This run uses the IHP SG13G2 PDK with a modified .lib file. The gates' delay, capacitance and power values were changed, so the results differ from those of the original IHP SG13G2. The other PDK files (.lef, .gds, wire RC) are unchanged.

`config.mk`:
```
export PLATFORM = ihp-sg13g2
export DESIGN_NAME = alu_mul_seq
export DESIGN_NICKNAME = d
export VERILOG_FILES = /design/src/rtl/alu_mul_seq.sv
export SDC_FILE = /design/constraint.sdc
export NUM_CORES = 1
export LEC_CHECK = 0
export BUFFER_PORTS_ARGS = -buffer_cell sg13g2_buf_2
export CAP_MARGIN = 20
export CELL_PAD_IN_SITES_DETAIL_PLACEMENT = 1
export CELL_PAD_IN_SITES_GLOBAL_PLACEMENT = 1
export CORE_ASPECT_RATIO = 1.25
export CORE_MARGIN = 20
export CORE_UTILIZATION = 25
export CTS_CLUSTER_DIAMETER = 200
export CTS_CLUSTER_SIZE = 8
export DETAILED_ROUTE_END_ITERATION = 12
export LIB_FILES = /design/modified/sg13g2_stdcell_typ_1p20V_25C.lib
export PLACE_DENSITY = 0.65
export SYNTH_ARGS = -nofsm -noshare
export SYNTH_HDL_FRONTEND = slang
export SYNTH_SLANG_ARGS = --single-unit
```
`constraint.sdc`:
```
create_clock -name clk -period 2.47 [get_ports clk]
set_clock_uncertainty 0.15 [all_clocks]
set_input_delay 0.1235 -clock clk [delete_from_list [all_inputs] [get_ports clk]]
set_output_delay 0.1235 -clock clk [all_outputs]
set_load 0.02 [all_outputs]
```
`src/rtl/alu_mul_seq.sv`:
```
// Sequential 16-bit shift-and-add multiplier driving a shared Hack ALU.
// Ports: in_* request handshake, out_* result handshake, alu_* ALU drive/return; out_ovf when ALU_MUL_OVF_EN.
module alu_mul_seq #(
  parameter int W = 16
) (
  input  logic         clk,
  input  logic         rst_n,
  input  logic         in_valid,
  output logic         in_ready,
  input  logic [W-1:0] in_a,
  input  logic [W-1:0] in_b,
  output logic         out_valid,
  input  logic         out_ready,
  output logic [W-1:0] out_result,
  output logic [W-1:0] alu_x,
  output logic [W-1:0] alu_y,
  output logic         alu_zx,
  output logic         alu_nx,
  output logic         alu_zy,
  output logic         alu_ny,
  output logic         alu_f,
  output logic         alu_no,
`ifdef ALU_MUL_OVF_EN
  output logic         out_ovf,
`endif
  input  logic [W-1:0] alu_out
);

  localparam logic [1:0] IDLE = 2'd0;
  localparam logic [1:0] ADD  = 2'd1;
  localparam logic [1:0] DBL  = 2'd2;
  localparam logic [1:0] DONE = 2'd3;

  logic [1:0]   state;
  logic [W-1:0] acc;
  logic [W-1:0] mcand;
  logic [W-1:0] mplr;
  logic         st_add;
  logic         st_dbl;
  logic         hi_zero;

  assign st_add  = (state == ADD);
  assign st_dbl  = (state == DBL);
  // multiplier bits still to consume after the current LSB
  assign hi_zero = (mplr[W-1:1] == '0);

  assign in_ready   = (state == IDLE);
  assign out_valid  = (state == DONE);
  assign out_result = acc;

  // {zx,nx,zy,ny,f,no}: 101010 -> 0, 000010 -> x+y
  always_comb begin
    alu_x = '0;
    alu_y = '0;
    {alu_zx, alu_nx, alu_zy, alu_ny, alu_f, alu_no} = 6'b101010;
    unique case (1'b1)
      st_add: begin
        alu_x = acc;
        alu_y = mcand;
        {alu_zx, alu_nx, alu_zy, alu_ny, alu_f, alu_no} = 6'b000010;
      end
      st_dbl: begin
        alu_x = mcand;
        alu_y = mcand;
        {alu_zx, alu_nx, alu_zy, alu_ny, alu_f, alu_no} = 6'b000010;
      end
      default: ;
    endcase
  end

  always_ff @(posedge clk or negedge rst_n) begin
    if (!rst_n) begin
      state <= IDLE;
      acc   <= '0;
      mcand <= '0;
      mplr  <= '0;
    end else begin
      case (state)
        IDLE: begin
          if (in_valid) begin
            acc   <= '0;
            mcand <= in_a;
            mplr  <= in_b;
            if (in_b == '0)
              state <= DONE;
            else if (in_b[0])
              state <= ADD;
            else
              state <= DBL;
          end
        end
        ADD: begin
          acc   <= alu_out;
          state <= hi_zero ? DONE : DBL;
        end
        DBL: begin
          mcand <= alu_out;
          mplr  <= mplr >> 1;
          if (hi_zero)
            state <= DONE;
          else if (mplr[1])
            state <= ADD;
          else
            state <= DBL;
        end
        DONE: begin
          if (out_ready)
            state <= IDLE;
        end
        default: state <= IDLE;
      endcase
    end
  end

`ifdef ALU_MUL_OVF_EN
  // sticky: a carry out of any add, or a set MSB shifted out while bits remain
  always_ff @(posedge clk or negedge rst_n) begin
    if (!rst_n)
      out_ovf <= 1'b0;
    else if (state == IDLE && in_valid)
      out_ovf <= 1'b0;
    else if (st_add && (alu_out < acc))
      out_ovf <= 1'b1;
    else if (st_dbl && mcand[W-1] && !hi_zero)
      out_ovf <= 1'b1;
  end
`endif

endmodule
```
`ihp-sg13g2_excerpts/config.mk`:
```
# Some lines of ihp-sg13g2/config.mk
# The design's config.mk overrides what is set with ?=.
export DONT_USE_CELLS += \
sg13g2_lgcp_1 \
sg13g2_sighold \
sg13g2_slgcp_1 \
sg13g2_dfrbp_2
export IO_PLACER_V ?= Metal2
export IO_PLACER_H ?= Metal3
export CORE_MARGIN ?= 17.5
export PLACE_DENSITY ?= 0.65
export MIN_ROUTING_LAYER    ?= Metal2
export MAX_ROUTING_LAYER    ?= Metal5
```
`ihp-sg13g2_excerpts/tech.lef`:
```
# Some lines of ihp-sg13g2/lef/sg13g2_tech.lef
LAYER Metal1
  TYPE ROUTING ;
  DIRECTION HORIZONTAL ;
  PITCH 0.42 ;
  WIDTH 0.16 ;
END Metal1
LAYER Metal2
  TYPE ROUTING ;
  DIRECTION VERTICAL ;
  PITCH 0.48 ;
  WIDTH 0.20 ;
END Metal2
LAYER Metal3
  TYPE ROUTING ;
  DIRECTION HORIZONTAL ;
  PITCH 0.42 ;
  WIDTH 0.20 ;
END Metal3
LAYER Metal4
  TYPE ROUTING ;
  DIRECTION VERTICAL ;
  PITCH 0.48 ;
  WIDTH 0.20 ;
END Metal4
LAYER Metal5
  TYPE ROUTING ;
  DIRECTION HORIZONTAL ;
  PITCH 0.42 ;
  WIDTH 0.20 ;
END Metal5
# Some lines of ihp-sg13g2/lef/sg13g2_stdcell.lef
SITE CoreSite
  CLASS CORE ;
  SIZE 0.48 BY 3.78 ;
END CoreSite
```
`ihp-sg13g2_excerpts/setRC.tcl`:
```
# Some lines of ihp-sg13g2/setRC.tcl
# kohm/um and pF/um, for estimates until the routed wires are extracted.
set_layer_rc -layer Metal2 -resistance 2.53519E-03 -capacitance 1.69121E-04
set_layer_rc -layer Metal3 -resistance 1.54329E-03 -capacitance 1.82832E-04
set_layer_rc -layer Metal4 -resistance 6.31424E-04 -capacitance 1.66454E-04
set_layer_rc -layer Metal5 -resistance 6.84051E-04 -capacitance 8.57431E-05
set_wire_rc -signal -resistance 2.07259E-03 -capacitance 1.73072E-04
set_wire_rc -clock -resistance 2.48603E-03 -capacitance 1.44812E-04
```
`ihp-sg13g2_excerpts/modified/cells.lib`:
```
/* Modified .lib (not the original IHP SG13G2 values) */
/* An excerpt, not the whole library; the values are the modified ones that the flow read. It holds,
   for a selection of cell families, the type with the most total area after synthesis of the first
   run. Some cells of the worst setup path after synthesis of the first run are included. Some of
   that path's arcs have their delay table, with only the index points near the path's slews and
   loads. The other tables are samples, cut to their first index points. Everything else is left
   out. */
/* /design/modified/sg13g2_stdcell_typ_1p20V_25C.lib (modified) */
library (sg13g2_stdcell_typ_1p20V_25C) {
  delay_model : table_lookup;
  capacitive_load_unit (1,pf);
  leakage_power_unit : "1pW";
  time_unit : "1ns";
  voltage_unit : "1V";
  nom_voltage : 1.2;
  power_lut_template (POWER_7x7ds1) {
    variable_1 : input_transition_time;
    variable_2 : total_output_net_capacitance;
  }
  lu_table_template (TIMING_DELAY_7x7ds1) {
    variable_1 : input_net_transition;
    variable_2 : total_output_net_capacitance;
  }
  power_lut_template (passive_POWER_7x1ds1) {
    variable_1 : input_transition_time;
  }
  cell (sg13g2_a22oi_1) {
    area : 10.8486;
    cell_leakage_power : 126.367;
    pin (Y) {
      direction : "output";
      function : "!((A1*A2)+(B1*B2))";
      timing () {
        related_pin : "A1";
        timing_sense : negative_unate;
        timing_type : combinational;
        cell_rise (TIMING_DELAY_7x7ds1) {
          index_1 ("0.0186, 0.0966");
          index_2 ("0.001, 0.0234, 0.039");
          values ( \
            "0.0546161, 0.187406, 0.278498", \
            "0.0828483, 0.221045, 0.312514" \
          );
        }
      }
      internal_power () {
        related_pin : "B2";
        rise_power (POWER_7x7ds1) {
          index_1 ("0.0186, 0.0966, 0.174");
          index_2 ("0.001, 0.0234");
          values ( \
            "0.00335219, 0.00366873", \
            "0.00300915, 0.00337582", \
            "0.00307704, 0.00335067" \
          );
        }
      }
    }
    pin (A1) {
      direction : "input";
      capacitance : 0.00328983;
      rise_capacitance : 0.0032654;
      fall_capacitance : 0.00331425;
    }
    pin (A2) {
      direction : "input";
      capacitance : 0.00328143;
      rise_capacitance : 0.00333588;
      fall_capacitance : 0.00322699;
    }
    pin (B1) {
      direction : "input";
      capacitance : 0.00322014;
      rise_capacitance : 0.00336555;
      fall_capacitance : 0.00307474;
    }
    pin (B2) {
      direction : "input";
      capacitance : 0.00319631;
      rise_capacitance : 0.00326352;
      fall_capacitance : 0.00312912;
    }
  }
  cell (sg13g2_and2_1) {
    area : 9.072;
    cell_leakage_power : 85.3182;
    pin (X) {
      direction : "output";
      function : "(A*B)";
      timing () {
        related_pin : "A";
        timing_sense : positive_unate;
        timing_type : combinational;
        cell_rise (TIMING_DELAY_7x7ds1) {
          index_1 ("0.0186, 0.0966, 0.174");
          index_2 ("0.001, 0.0234");
          values ( \
            "0.0967943, 0.19722", \
            "0.143791, 0.245638", \
            "0.174632, 0.277685" \
          );
        }
      }
    }
    pin (A) {
      direction : "input";
      capacitance : 0.00205947;
      rise_capacitance : 0.00206094;
      fall_capacitance : 0.002058;
    }
    pin (B) {
      direction : "input";
      capacitance : 0.00205426;
      rise_capacitance : 0.0020975;
      fall_capacitance : 0.00201102;
    }
  }
  cell (sg13g2_buf_2) {
    area : 9.072;
    pin (X) {
      direction : "output";
      function : "A";
      timing () {
        related_pin : "A";
        timing_sense : positive_unate;
        timing_type : combinational;
        cell_rise (TIMING_DELAY_7x7ds1) {
          index_1 ("0.0186, 0.0966, 0.174");
          index_2 ("0.001, 0.0468");
          values ( \
            "0.0616751, 0.138822", \
            "0.102859, 0.181195", \
            "0.129506, 0.209472" \
          );
        }
      }
    }
    pin (A) {
      direction : "input";
      capacitance : 0.00238353;
      rise_capacitance : 0.00242333;
      fall_capacitance : 0.00234372;
    }
  }
  cell (sg13g2_buf_8) {
    area : 23.5872;
    cell_leakage_power : 630.348;
    pin (X) {
      direction : "output";
      function : "A";
    }
    pin (A) {
      direction : "input";
      capacitance : 0.00779486;
      rise_capacitance : 0.00792505;
      fall_capacitance : 0.00766468;
    }
  }
  cell (sg13g2_dfrbpq_1) {
    area : 48.9888;
    cell_leakage_power : 301.204;
    pin (Q) {
      direction : "output";
      function : "IQ";
      timing () {
        related_pin : "CLK";
        timing_sense : non_unate;
        timing_type : rising_edge;
        cell_rise (TIMING_DELAY_7x7ds1) {
          index_1 ("0.0186, 0.0966");
          index_2 ("0.001, 0.0234");
          values ( \
            "0.223526, 0.316825", \
            "0.277253, 0.371374" \
          );
        }
      }
    }
    pin (CLK) {
      direction : "input";
      capacitance : 0.00271429;
      rise_capacitance : 0.00290996;
      fall_capacitance : 0.002486;
      internal_power () {
        rise_power (passive_POWER_7x1ds1) {
          index_1 ("0.0186, 0.0966, 0.174");
          values ( \
            "0.00784323, 0.00756895, 0.0075877" \
          );
        }
      }
    }
    pin (D) {
      direction : "input";
      capacitance : 0.00139123;
      rise_capacitance : 0.00138134;
      fall_capacitance : 0.00140113;
    }
    pin (RESET_B) {
      direction : "input";
      capacitance : 0.00498493;
      rise_capacitance : 0.00499466;
      fall_capacitance : 0.00497681;
    }
    ff (IQ,IQN) {
      clear : "RESET_B'";
      clocked_on : "CLK";
      next_state : "D";
    }
  }
  cell (sg13g2_inv_1) {
    area : 5.4432;
    cell_leakage_power : 68.6735;
    pin (Y) {
      direction : "output";
      function : "!(A)";
      timing () {
        related_pin : "A";
        timing_sense : negative_unate;
        timing_type : combinational;
        cell_fall (TIMING_DELAY_7x7ds1) {
          index_1 ("0.0186, 0.0966, 0.174");
          index_2 ("0.001, 0.0234");
          values ( \
            "0.0296269, 0.107501", \
            "0.0591295, 0.175596", \
            "0.0751061, 0.226324" \
          );
        }
      }
    }
    pin (A) {
      direction : "input";
      capacitance : 0.0025807;
      rise_capacitance : 0.00262728;
      fall_capacitance : 0.00253414;
    }
  }
  cell (sg13g2_inv_2) {
    area : 7.2576;
    pin (Y) {
      direction : "output";
      function : "!(A)";
      timing () {
        related_pin : "A";
        timing_sense : negative_unate;
        timing_type : combinational;
        cell_fall (TIMING_DELAY_7x7ds1) {
          index_1 ("0.0186, 0.0966, 0.174");
          index_2 ("0.001, 0.0468");
          values ( \
            "0.0257812, 0.106784", \
            "0.050985, 0.174701", \
            "0.0640137, 0.225273" \
          );
        }
      }
    }
    pin (A) {
      direction : "input";
      capacitance : 0.00510739;
      rise_capacitance : 0.00519876;
      fall_capacitance : 0.00501602;
    }
  }
  cell (sg13g2_mux2_1) {
    area : 18.144;
    cell_leakage_power : 263.583;
    pin (X) {
      direction : "output";
      function : "(!S*A0)+(S*A1)";
      timing () {
        related_pin : "A0";
        timing_sense : positive_unate;
        timing_type : combinational;
        cell_rise (TIMING_DELAY_7x7ds1) {
          index_1 ("0.0186, 0.0966, 0.174");
          index_2 ("0.001, 0.0234, 0.039");
          values ( \
            "0.080873, 0.153164, 0.198604", \
            "0.117227, 0.189858, 0.235397", \
            "0.141965, 0.215511, 0.261196" \
          );
        }
      }
    }
    pin (A0) {
      direction : "input";
      capacitance : 0.00236347;
      rise_capacitance : 0.00239956;
      fall_capacitance : 0.00232737;
    }
    pin (A1) {
      direction : "input";
      capacitance : 0.00245192;
      rise_capacitance : 0.00248787;
      fall_capacitance : 0.00241597;
    }
    pin (S) {
      direction : "input";
      capacitance : 0.00429276;
      rise_capacitance : 0.0043321;
      fall_capacitance : 0.00425343;
    }
  }
  cell (sg13g2_nand2_1) {
    area : 7.2576;
    cell_leakage_power : 49.5598;
    pin (Y) {
      direction : "output";
      function : "!(A*B)";
      timing () {
        related_pin : "A";
        timing_sense : negative_unate;
        timing_type : combinational;
        cell_rise (TIMING_DELAY_7x7ds1) {
          index_1 ("0.0186, 0.0966, 0.174");
          index_2 ("0.001, 0.0234");
          values ( \
            "0.0329411, 0.125947", \
            "0.0633731, 0.187794", \
            "0.07856, 0.236797" \
          );
        }
      }
    }
    pin (A) {
      direction : "input";
      capacitance : 0.00253962;
      rise_capacitance : 0.00257632;
      fall_capacitance : 0.00250291;
    }
    pin (B) {
      direction : "input";
      capacitance : 0.00262075;
      rise_capacitance : 0.00272451;
      fall_capacitance : 0.00251698;
    }
  }
  cell (sg13g2_nor2_2) {
    area : 10.8864;
    pin (Y) {
      direction : "output";
      function : "!(A+B)";
      timing () {
        related_pin : "A";
        timing_sense : negative_unate;
        timing_type : combinational;
        cell_rise (TIMING_DELAY_7x7ds1) {
          index_1 ("0.0186, 0.0966");
          index_2 ("0.001, 0.0234, 0.039");
          values ( \
            "0.0516069, 0.139126, 0.198544", \
            "0.0821738, 0.179336, 0.239797" \
          );
        }
      }
    }
    pin (A) {
      direction : "input";
      capacitance : 0.00499086;
      rise_capacitance : 0.00495154;
      fall_capacitance : 0.00503017;
    }
    pin (B) {
      direction : "input";
      capacitance : 0.00481972;
      rise_capacitance : 0.00494596;
      fall_capacitance : 0.00469346;
    }
  }
  cell (sg13g2_nor2b_1) {
    area : 9.072;
    cell_leakage_power : 136.771;
    pin (Y) {
      direction : "output";
      function : "!(A+!B_N)";
    }
    pin (A) {
      direction : "input";
      capacitance : 0.00251419;
      rise_capacitance : 0.00257775;
      fall_capacitance : 0.00245064;
    }
    pin (B_N) {
      direction : "input";
      capacitance : 0.0019487;
      rise_capacitance : 0.00197467;
      fall_capacitance : 0.00192274;
    }
  }
  cell (sg13g2_o21ai_1) {
    area : 9.072;
    cell_leakage_power : 117.775;
    pin (Y) {
      direction : "output";
      function : "!((A1+A2)*B1)";
      timing () {
        related_pin : "A1";
        timing_sense : negative_unate;
        timing_type : combinational;
        cell_rise (TIMING_DELAY_7x7ds1) {
          index_1 ("0.0186, 0.0966");
          index_2 ("0.001, 0.0234, 0.039");
          values ( \
            "0.12232, 0.409237, 0.605701", \
            "0.174487, 0.468539, 0.66552" \
          );
        }
      }
      internal_power () {
        related_pin : "B1";
        rise_power (POWER_7x7ds1) {
          index_1 ("0.0186, 0.0966, 0.174");
          index_2 ("0.001, 0.0234, 0.039");
          values ( \
            "0.00115651, 0.00150723, 0.00150202", \
            "0.00105178, 0.00134604, 0.00137266", \
            "0.00115304, 0.00124726, 0.00134038" \
          );
        }
      }
    }
    pin (A1) {
      direction : "input";
      capacitance : 0.00256238;
      rise_capacitance : 0.00263278;
      fall_capacitance : 0.00249198;
    }
    pin (A2) {
      direction : "input";
      capacitance : 0.00253886;
      rise_capacitance : 0.00268093;
      fall_capacitance : 0.00239678;
    }
    pin (B1) {
      direction : "input";
      capacitance : 0.00243932;
      rise_capacitance : 0.00250771;
      fall_capacitance : 0.00237093;
    }
  }
  cell (sg13g2_or2_1) {
    area : 9.072;
    cell_leakage_power : 113.746;
    pin (X) {
      direction : "output";
      function : "(A+B)";
      timing () {
        related_pin : "B";
        timing_sense : positive_unate;
        timing_type : combinational;
        cell_rise (TIMING_DELAY_7x7ds1) {
          index_1 ("0.0966, 0.174");
          index_2 ("0.001, 0.0234");
          values ( \
            "0.113138, 0.20002", \
            "0.141209, 0.229195" \
          );
        }
      }
    }
    pin (A) {
      direction : "input";
      capacitance : 0.00224656;
      rise_capacitance : 0.00223796;
      fall_capacitance : 0.00225515;
    }
    pin (B) {
      direction : "input";
      capacitance : 0.00209038;
      rise_capacitance : 0.00213755;
      fall_capacitance : 0.0020432;
    }
  }
  cell (sg13g2_tiehi) {
    area : 7.2576;
    cell_leakage_power : 52.2595;
    pin (L_HI) {
      direction : "output";
      function : "1";
    }
  }
}
```
(results with the modified .lib)
; Yosys cells after proc, flatten, opt, wreduce, memory -nomap -nowiden
; Index checks and enable logic that the tools add are counted.
[totals]
word_cells = 35
in_bits = 52
reg_bits = 50
out_inout_bits = 56
[op_classes]
mux = 17
eq_ne = 5
n_reduce_logical = 9
[op_table]
columns = operator, count
row1 = $pmux W16 S2, 4
row2 = $mux W16, 4
row3 = $logic_not A16 Y1, 1
row4 = $logic_not A15 Y1, 1
row5 = $mux W2, 6
row6 = $pmux W2 S4, 1
row7 = $reduce_and A2 Y1, 3
row8 = $eq A2 B2 Y1 const B, 2
row9 = $reduce_bool A2 Y1, 2
row10 = $eq A2 B1 Y1 const B, 1
row11 = $logic_not A2 Y1, 1
row12 = $mux W1, 2
row13 = $ne A2 B1 Y1 const B, 1
row14 = $ne A2 B2 Y1 const B, 1
row15 = $reduce_or A2 Y1, 1

; Longest topological paths before layout
; Gate-level depths: netlist of the first run.
[depth]
depth_word = 4
ltp_mapped = 7
mapped_depth_nobuf = 4

; Least setup slack after synthesis of the first run
; No wires, ideal clock.
[synth_path]
path_type = reg-to-output
start = register state[0]
end = output port alu_zy
path_slack_ns = 1.091
t_required_ns = 2.196
path_buffers = 3
path_stages_with_launch = 8
t_arrival_ns = 1.106
path_cell_list = dfrbpq_1 -> inv_2 -> nor2_2 -> or2_1 -> buf_2 -> buf_8 -> inv_1 -> buf_1
[synth_via]
elab_chain_len = 3
word_cells_on_any_way = 4
classes_between = eq/ne: 2 / mux: 1 / reduce/logical: 1
[synth_rtl]
columns = item, line_no
row1 = start: declaration, 34  ; logic [1:0] state;
row2 = start signal: assignment, 94  ; state <= hi_zero ? DONE : DBL;
row3 = $eq A2 B1 Y1 or $eq A2 B2 Y1 (tied branches), "42, 43"
row4 = $reduce_or A2 Y1 (no line) (*), -
row5 = $mux W1 (*), -
row6 = end: declaration, 19  ; output logic alu_zy,
; Mark *: on every way between the ends. The rest lies on a longest branch, timed or not.

; Worst setup path after layout of the first run
[layout_path]
start = register state[0]
end = output port alu_y[10]
[layout_via]
elab_chain_len = 3
word_cells_on_any_way = 4
classes_between = eq/ne: 2 / mux: 1 / reduce/logical: 1
[layout_rtl]
columns = item, line_no
row1 = $eq A2 B1 Y1 or $eq A2 B2 Y1 (tied branches), "42, 43"
row2 = $reduce_or A2 Y1 (no line) (*), -
row3 = $mux W16 (*), 56  ; unique case (1'b1)
row4 = end: declaration, 16  ; output logic [W-1:0] alu_y,
; Marked as above.

; Use of the excerpt's cells after synthesis of the first run
[synth_cell_usage]
columns = cell, count, total_area_um2
row1 = dfrbpq_1, 49, 2400.5
row2 = a22oi_1, 34, 368.9
row3 = o21ai_1, 33, 299.4
row4 = nor2b_1, 29, 263.1
row5 = nand2_1, 30, 217.7
row6 = inv_1, 35, 190.5
row7 = buf_8, 7, 165.1
row8 = and2_1, 17, 154.2
row9 = buf_2, 11, 99.8
row10 = mux2_1, 1, 18.1
row11 = nor2_2, 1, 10.9
row12 = or2_1, 1, 9.1
row13 = inv_2, 1, 7.3
row14 = tiehi, 1, 7.3
row15 = types not in the excerpt (11), 62, 567.9
row16 = all cells, 312, 4779.7

; Worst setup path after synthesis of the first run, arc by arc
; No wires, ideal clock.
[synth_launch]
path_type = reg-to-output
launch_clk_at_ns = 0.0000
[synth_path_arcs]
columns = cell, arc, edges, input_transition_ns, load_pF, arc_delay_ns, out_arrival_ns
row1 = dfrbpq_1, CLK->Q, rise->rise, 0.0000, 0.0183, 0.2826, 0.2826
row2 = inv_2, A->Y, rise->fall, 0.1195, 0.0182, 0.1054, 0.3880
row3 = nor2_2, A->Y, fall->rise, 0.0754, 0.0151, 0.1332, 0.5213
row4 = or2_1, B->X, rise->rise, 0.1090, 0.0024, 0.1232, 0.6445
row5 = buf_2, A->X, rise->rise, 0.0321, 0.0226, 0.1053, 0.7498
row6 = buf_8, A->X, rise->rise, 0.0631, 0.0215, 0.0941, 0.8438
row7 = inv_1, A->Y, rise->fall, 0.0289, 0.0220, 0.1114, 0.9553
row8 = buf_1, A->X, fall->fall, 0.1087, 0.0200, 0.1505, 1.1058
[synth_capture]
t_arrival_ns = 1.1058
t_required_ns = 2.1965
path_slack_ns = 1.0907

(results with the modified .lib)
==> impl_metrics.py, run 1 <==
metrics = {
    "outcome": {
        "status": "complete, no violations",
    },
    "placed_design": {
        "pre_cts_slack_ns": 0.560,
        "gp_congestion": 0.534,
        "dp.cells": 428,
        "place_hpwl_mm": 10.7,
        "dpl-instance-area_um2": 5680,
        "io_buffers": 103,
    },
    "sta": {
        "fin_setup_tns_ns": 0,
        "worst_pin_slew_ns": 0.594,
        "setup_viol": 0,
        "maxSlewViolCount": 0,
        "hold_viol_final": 0,
        "drv_fanout": 0,
        "fin_crit_ns": 1.95,
        "rsz0062_at_grt": "false",
        "setup_ws_ns": 0.517,
        "maxSlewHeadroom_pct": 76.3,
        "finalCritPeriodShare_pct": 79.1,
        "fmax_mhz": 512,
        "whs_ns": 0.0183,
    },
    "critical_path": {
        "ff2ff_path_depth": 6,
        "critPathKind": "reg2out",
        "regToRegStartpoint": "state[1]",
        "critPathLaunchType": "flop",
        "reg2reg_to": "mplr[7]",
        "endpoint_kind": "output port",
        "cp_max_fo": 8,
        "worstPathRequired_ns": 2.20,
        "r2r_setup_slack_ns": 0.55,
        "worstPathArrival_ns": 1.68,
    },
    "clock_tree": {
        "cts_hold_buf": 1,
        "insertion_delay_ns": 0.19,
        "htree_levels": 3,
        "cts_resized": 0,
        "clk_path_buf_depth": 2,
        "numCtsBuffers": 9,
        "cts_sinks": 49,
        "cts_tree": "done",
        "post_cts.repair.setup_buffers": 0,
        "clk_pin_slew_ns": 0.04,
        "cts-root-buf": "buf_8",
    },
    "final_layout": {
        "insertedDiodeCount": 0,
        "fin_cells": 445,
        "nets": 492,
        "synthToLayoutAreaGrowth_pct": 24.4,
        "fin_area_um2": 5950,
        "layout-drive-gt1-share_pct": 26.3,
    },
    "synthesis": {
        "syn_avg_cell_area_um2": 15.3,
        "synth_cells": 312,
        "synth_warnings": 1,
        "syn_area_um2": 4780,
        "synth_top_area_share_pct": 50.2,
        "synth_area_leader_cell": "dfrbpq_1",
        "ys_seq_area_share_pct": 50.2,
        "ys_ff_latch": 49,
        "synth.distinct_cells": 25,
        "netlist_top_cells_area": "dfrbpq_1 50%, a22oi_1 7.7%, o21ai_1 6.3%",
    },
    "global_routing": {
        "grt_overflow": 0,
        "grt_pass1_vias": 2771,
        "antenna_found_initial": 0,
        "track_usage_pct": 5.47,
        "busiest_layer": "Metal2",
        "grt_pass1_wl_mm": 19.6,
        "metal4_usage_pct": 0,
        "grt_max_degree": 9,
        "use_metal2_pct": 14.3,
        "grtUsagemetal3_pct": 8.19,
    },
    "route": {
        "wire_per_inst_um": 28.6,
        "dr_wl_metal4_um": 36,
        "route.detailed.drc": 0,
        "vias": 2496,
        "ant_nets": 0,
        "wl_metal2_mm": 7.27,
        "avgViaCountPerCell": 5.61,
        "first_pass_iters": 4,
        "drt_iter0_markers": 79,
        "drt_wl_total_mm": 12.7,
        "wl_metal3_mm": 5.43,
    },
    "run": {
        "cap_violations": 0,
    },
    "floorplan": {
        "die_area_um2": 31900,
        "n_tap_cell": 0,
        "die_h_um": 195,
        "rows": 40,
        "io_pins": 108,
        "initial_core_util_pct": 25.6,
        "coreArea_um2": 18700,
        "die_x_um": 164,
    },
    "power_and_ir_drop": {
        "power.density_nw_per_um2": 568,
        "peakVddDrop_uv": 10800,
        "p_leak_uw": 0.697,
    },
    "worst_hold_path": {
        "min_to": "out_result[13]",
        "holdPathStages": 3,
        "min_from": "alu_out[13]",
        "hold_path.class": "in2reg",
    },
}
through the flow:
step | power (uW) | util [%]
4_1_cts | 3420 | 31.9
6_report | 3380 | 31.9
3_3_place_gp | 2820 | 30.4
5_1_grt | 3630 | 31.9
2_1_floorplan | 2340 | -
3_5_place_dp | 2870 | 30.4
state kept, by name, summed over array words and instances (netlist names):
signal	flops
mcand	16
out_result	16
state	2
mplr	15
cells in the final DEF (no fill, tap or decap), drive strengths merged, types with 2 or more instances in the layout:
cell	n
nor2	5
and4	2
a21oi	32
nand2	30
inv	43
a22oi	34
nor3	2
tielo	3
nor2b	30
a21o	2
o21ai	33
buf	151
nor4	6
and2	17
dfrbpq	49
layer usage:
| layer | vias up | share of wire, % |
|---|---|---|
| Metal3 | 10 | 43 |
| Metal5 | - | 0 |
| Metal4 | 0 | 0.28 |
| Metal2 | 1146 | 57 |
| Metal1 | 1340 | - |
cell usage after synthesis:
cell type and count:
nor2_2 1, mux2_1 1, nor4_1 6, nand2_1 30, buf_2 11, nor2b_1 29
buf_1 10, buf_8 7, and4_1 2, a21oi_1 32, dfrbpq_1 49, nor2_1 4
tielo 1, nand2b_1 1, tiehi 1, nand3_1 1, and2_1 17, a21o_1 2
inv_1 35, nor3_1 2, nor2b_2 1, a22oi_1 34, or2_1 1, o21ai_1 33
inv_2 1
cell type report:
class,instances,area (um^2)
multi-input cells,197,1830
inverters,36,198
flip-flops and latches,49,2400
clock inverters,7,38.1
repair buffers,143,1240
clock buffers,9,212
fillers,1395,12700
tie cells,4,29.0
report_power, final:
part	switching (uW)	total [uW]	internal [uW]
combinational	898	1530	632
sequential	179	1310	1130
clock	201	539	337
worst max-delay path by stage:
stage | start | endpoint | slack [ns] | depth (start not counted)
after floorplan | state[0] | alu_zy | 1.09 | 7
after global routing | state[0] | alu_y[13] | 0.32 | 6
final | state[0] | alu_y[10] | 0.52 | 6
after CTS | state[0] | alu_y[10] | 0.48 | 6
after detailed placement | state[1] | mplr[7] | 0.56 | 6
after global placement | state[1] | mplr[8] | 0.69 | 6
cells by family (layout without fill, tap and decap cells):
family	after synthesis	count (layout)	share of synthesized area (%)
AOI/OAI and AO/OA	101	101	20.6
buffers and inverters	64	195	11.2
DFF	49	49	50.2
muxes	1	1	0.380
other	2	4	0.304
and+or+nand+nor	95	95	17.3
worst max-delay path, cell delays in order (launching register included):
cell and delay [ns]:
dfrbpq_1 0.33, inv_2 0.14, nor2_2 0.26, or2_1 0.26, buf_1 0.19, and2_1 0.18
buf_2 0.12
(Power assumes the default switching activity.)
==> run 2: changes to the inputs <==
clock period = 2 ns   (was 2.47 ns; I/O delays follow)
(results with the modified .lib)
==> run 2 against run 1 <==
Net effect: total power increased by 25%; worst hold slack got worse by 0.0074 ns; sequential power up 24%; die area is the same; sequential share of layout area shrank 1.3 points; first-iteration DRC count rose by 53%; combinational power grew 26%; via count grew 2.7%; setup slack lost 0.34 ns; register-to-register slack worse by 0.31 ns; largest cell class unchanged; highest routed layer unchanged.
==> impl_metrics.py, run 2 (synthesis results as in run 1) <==
metrics = {
    "route": {
        "avgViaCountPerCell": 5.58,
        "wl_metal3_mm": 5.54,
        "route.detailed.drc": 0,
        "vias": 2563,
        "dr.max_layer_used": "Metal4",
        "ant_nets": 0,
        "first_pass_iters": 4,
        "wl_metal2_mm": 7.05,
        "dr_wl_metal4_um": 69,
        "wire_per_inst_um": 27.6,
        "drt_iter0_markers": 121,
        "drt_wl_total_mm": 12.7,
    },
    "floorplan": {
        "die_h_um": 195,
        "io_pins": 108,
        "rows": 40,
        "n_tap_cell": 0,
        "die_area_um2": 31900,
        "initial_core_util_pct": 25.6,
        "coreArea_um2": 18700,
        "die_x_um": 164,
    },
    "clock_tree": {
        "clk_pin_slew_ns": 0.03,
        "cts_sinks": 49,
        "cts-root-buf": "buf_8",
        "numCtsBuffers": 9,
        "insertion_delay_ns": 0.19,
        "cts_tree": "done",
        "clk_path_buf_depth": 2,
        "htree_levels": 3,
        "post_cts.repair.setup_buffers": 0,
    },
    "critical_path": {
        "critPathKind": "reg2out",
        "crit_buf_inv": 5,
        "regToRegStartpoint": "state[1]",
        "cpPeakStageDelay_ns": 0.29,
        "r2r_setup_slack_ns": 0.24,
        "reg2reg_to": "mcand[12]",
        "crit_family": "buffers and inverters",
        "critPathLaunchType": "flop",
        "slowest_stage": "dfrbpq_1",
        "worstPathArrival_ns": 1.58,
        "crit_chain": "nor2b_2 > buf_2 > buf_1 > buf_1 > a22oi_1 > inv_1 > buf_2",
        "endpoint_kind": "output port",
        "worstPathRequired_ns": 1.75,
        "ff2ff_path_depth": 7,
        "cp_max_fo": 8,
    },
    "final_layout": {
        "multi_input_area_um2": 1830,
        "regArea_um2": 2400,
        "fillers": 1407,
        "final_common_cell": "buf_2",
        "nets": 506,
        "mostFrequentLayoutCells": "107 x buf_2, 49 x dfrbpq_1, 42 x inv_1, 39 x buf_1, 34 x a22oi_1",
        "layout-drive-gt1-share_pct": 26.4,
        "synthToLayoutAreaGrowth_pct": 28.4,
        "insertedDiodeCount": 0,
    },
    "sta": {
        "worst_pin_slew_ns": 0.287,
        "rsz0062_at_grt": "false",
        "fin_crit_ns": 1.83,
        "fmax_mhz": 548,
        "maxSlewViolCount": 0,
        "hold_viol_final": 0,
        "maxSlewHeadroom_pct": 88.5,
        "finalCritPeriodShare_pct": 91.3,
        "setup_viol": 0,
        "drv_fanout": 0,
        "fin_setup_tns_ns": 0,
    },
    "global_routing": {
        "antenna_found_initial": 0,
        "grt_pass1_vias": 2833,
        "grt_max_degree": 9,
        "grt_overflow": 0,
        "track_usage_pct": 5.40,
        "grt_pass1_wl_mm": 19.5,
    },
    "worst_hold_path": {
        "hold_path.class": "in2reg",
        "min_to": "out_result[8]",
        "min_from": "alu_out[8]",
        "holdPathStages": 3,
    },
    "power_and_ir_drop": {
        "peakVddDrop_uv": 10400,
        "power.density_nw_per_um2": 685,
        "p_leak_uw": 0.685,
        "power_uw": 4210,
    },
    "placed_design": {
        "gp_congestion": 0.531,
        "io_buffers": 103,
        "place_hpwl_mm": 10.6,
    },
    "outcome": {
        "status": "complete, no violations",
    },
    "run": {
        "cap_violations": 0,
    },
}
## run 2: changes by cell type in the layout (fill, tap and decap cells not counted)
cell / previous run / this run
buf_1: 37 / 39
dlygate4sd3_1: 1 / 9
buf_4: 0 / 2
buf_2: 105 / 107
## run 2: layer usage
layer,vias up,global-route usage (%)
Metal1,1367,-
Metal2,1187,13.8
Metal3,9,8.31
Metal4,0,0
Metal5,-,0
## run 2: report_power, final
group / switching (uW) / internal [uW]
Sequential: 223 / 1390
Clock: 238 / 416
Combinational: 1110 / 822
## run 2: worst register-to-register path, stage by stage (launching register included)
cell and delay [ns]:
dfrbpq_1 0.28, buf_1 0.15, o21ai_1 0.26, buf_2 0.19, buf_4 0.13, buf_1 0.15, nand2_1 0.12, o21ai_1 0.10
## run 2: timing repair
| action | 4_1_cts | 5_1_grt |
|---|---|---|
| hold buffers | 9 | 0 |
| endpoints found under the hold margin | 9 | 0 |
| gates resized for setup | 0 | 2 |
| endpoints found under the setup margin | 0 | 4 |
## run 2: worst max-delay path by stage
stage	slack, ns	startpoint	to	cells past startpoint
after detailed placement	0.23	state[1]	mplr[10]	7
final	0.17	state[1]	alu_x[15]	7
after global placement	0.38	state[1]	mcand[6]	6
after global routing	0.02	state[1]	alu_x[8]	7
after CTS	0.08	state[1]	alu_x[15]	7
after floorplan	0.64	state[0]	alu_zy	7
## run 2: area by class of cell
class | instances | share of cell area [%]
inverter | 36 | 3.22
clock buffer | 9 | 3.46
tie | 4 | 0.473
sequential | 49 | 39.1
clock inverter | 7 | 0.621
timing repair buffer | 157 | 23.3
multi-input combinational | 197 | 29.8
## run 2: per-stage QoR
| step | hold WS (ns) | utilization, % | cells | worst slack (ns) | instance area (um^2) |
|---|---|---|---|---|---|
| CTS | 0.000307 | 32.9 | 459 | 0.0835 | 6130 |
| finish | 0.0108 | 32.9 | 459 | 0.174 | 6140 |
| detailed placement | 0.137 | 30.8 | 434 | 0.233 | 5740 |
| global placement | 0.142 | 30.8 | 434 | 0.376 | 5740 |
| floorplan | 0.0481 | - | 314 | 0.644 | 4800 |
| global route | 0.00864 | 32.9 | 459 | 0.0193 | 6140 |
==> run 3: changes to the inputs <==
REMOVE_ABC_BUFFERS = 1   (was unset)
(results with the modified .lib)
==> run 3 against run 2 <==
Net effect: worst hold slack got worse by 0.00071 ns; sequential cell count did not move; fmax increased by 1.1%; largest cell class unchanged; sequential power is essentially flat.
==> impl_metrics.py, run 3 (synthesis results as in run 1) <==
metrics = {
    "critical_path": {
        "cp_max_fo": 8,
        "critPathLaunchType": "flop",
        "r2r_setup_slack_ns": 0.19,
        "worstPathArrival_ns": 1.61,
        "worstPathRequired_ns": 1.81,
        "endpoint_kind": "flop",
        "critPathKind": "reg2reg",
    },
    "route": {
        "wire_per_inst_um": 28.4,
        "route.detailed.drc": 0,
        "drt_wl_total_mm": 13.1,
        "wl_metal3_mm": 5.97,
        "ant_nets": 0,
        "dr_wl_metal4_um": 29,
        "first_pass_iters": 4,
        "vias": 2538,
        "wl_metal2_mm": 7.06,
        "drt_iter0_markers": 128,
        "avgViaCountPerCell": 5.52,
    },
    "sta": {
        "maxSlewHeadroom_pct": 77.6,
        "rsz0062_at_grt": "false",
        "drv_fanout": 0,
        "finalCritPeriodShare_pct": 90.3,
        "hold_viol_final": 0,
        "setup_ws_ns": 0.194,
        "setup_viol": 0,
        "fmax_mhz": 554,
        "maxSlewViolCount": 0,
        "worst_pin_slew_ns": 0.561,
        "fin_crit_ns": 1.81,
    },
    "run": {
        "cap_violations": 0,
    },
    "placed_design": {
        "io_buffers": 103,
        "gp_congestion": 0.532,
        "place_hpwl_mm": 10.8,
        "pre_cts_slack_ns": 0.191,
    },
    "clock_tree": {
        "cts_sinks": 49,
        "cts_resized": 0,
        "insertion_delay_ns": 0.19,
        "cts_tree": "done",
        "htree_levels": 3,
        "cts-root-buf": "buf_8",
        "numCtsBuffers": 9,
        "clk_path_buf_depth": 2,
        "clk_pin_slew_ns": 0.03,
    },
    "global_routing": {
        "grt_pass1_wl_mm": 19.7,
        "grtUsagemetal3_pct": 9.03,
        "track_usage_pct": 5.50,
        "grt_max_degree": 9,
        "antenna_found_initial": 0,
        "use_metal2_pct": 13.4,
        "grt_pass1_vias": 2839,
        "grt_overflow": 0,
        "metal4_usage_pct": 0,
        "busiest_layer": "Metal2",
    },
    "final_layout": {
        "nets": 507,
        "mostFrequentLayoutCells": "109 x buf_2, 49 x dfrbpq_1, 42 x inv_1, 40 x buf_1, 34 x a22oi_1",
        "insertedDiodeCount": 0,
        "final_common_cell": "buf_2",
        "regArea_um2": 2400,
        "multi_input_area_um2": 1830,
        "fillers": 1385,
        "layout-drive-gt1-share_pct": 26.5,
        "synthToLayoutAreaGrowth_pct": 28.3,
    },
    "worst_hold_path": {
        "hold_path.class": "in2reg",
    },
    "power_and_ir_drop": {
        "power_uw": 4230,
        "power.density_nw_per_um2": 690,
        "p_leak_uw": 0.687,
        "peakVddDrop_uv": 11300,
    },
    "floorplan": {
        "rows": 40,
        "die_area_um2": 31900,
        "coreArea_um2": 18700,
        "die_h_um": 195,
        "die_x_um": 164,
        "io_pins": 108,
        "n_tap_cell": 0,
        "initial_core_util_pct": 25.6,
    },
    "outcome": {
        "status": "complete, no violations",
    },
}
[run 3: power by group]
part           total (uW)  switching (uW)  internal, uW
Sequential           1610             216          1390
Clock                 659             242           416
Combinational        1960            1140           822
Total                4230            1590          2630
[run 3: what timing repair did]
action | CTS | global route
hold endpoints to repair | 8 | 0
endpoints found under the setup margin | 0 | 17
setup buffers | 0 | 2
hold buffers | 8 | 0
[run 3: final timing paths]
kind                                      from             end  cells past startpoint
worst max-delay path                  state[1]        mcand[7]                      7
worst min-delay path                alu_out[8]   out_result[8]                      3
worst max register to register        state[1]        mcand[7]                      7
worst min register to register  out_result[14]  out_result[14]                      2
max in group asynchronous                rst_n       mcand[10]                      3
min in group asynchronous                rst_n         mplr[2]                      1
[run 3: cell type report]
type | instances | area share (%)
clock buffers | 9 | 3.46
clock inverters | 7 | 0.621
inverters | 36 | 3.22
multi-input cells | 197 | 29.9
flip-flops and latches | 49 | 39.1
tie cells | 4 | 0.473
repair buffers | 158 | 23.2
[run 3: worst max-delay path: stages, from the launching register on]
cell and delay, ns:
dfrbpq_1 0.27, buf_1 0.16, o21ai_1 0.23, buf_2 0.18
buf_2 0.16, buf_1 0.19, nand2_1 0.12, o21ai_1 0.11
[run 3: metal layers]
layer   up-vias  part of all wire (%)
Metal2     1157                    54
Metal4        0                  0.22
Metal3       12                    46
Metal1     1369                     -
Metal5        -                     0
[run 3: per-stage QoR]
stage               hold WS, ns  util, %  cells  setup TNS (ns)  instance area (um^2)
floorplan                0.0481        -    286          -53.75                  4460
CTS                     0.00258     32.8    458               0                  6120
finish                   0.0101     32.9    460               0                  6130
global route             0.0152     32.9    460               0                  6130
detailed placement        0.149     30.8    434               0                  5740
global placement          0.141     30.8    434               0                  5740
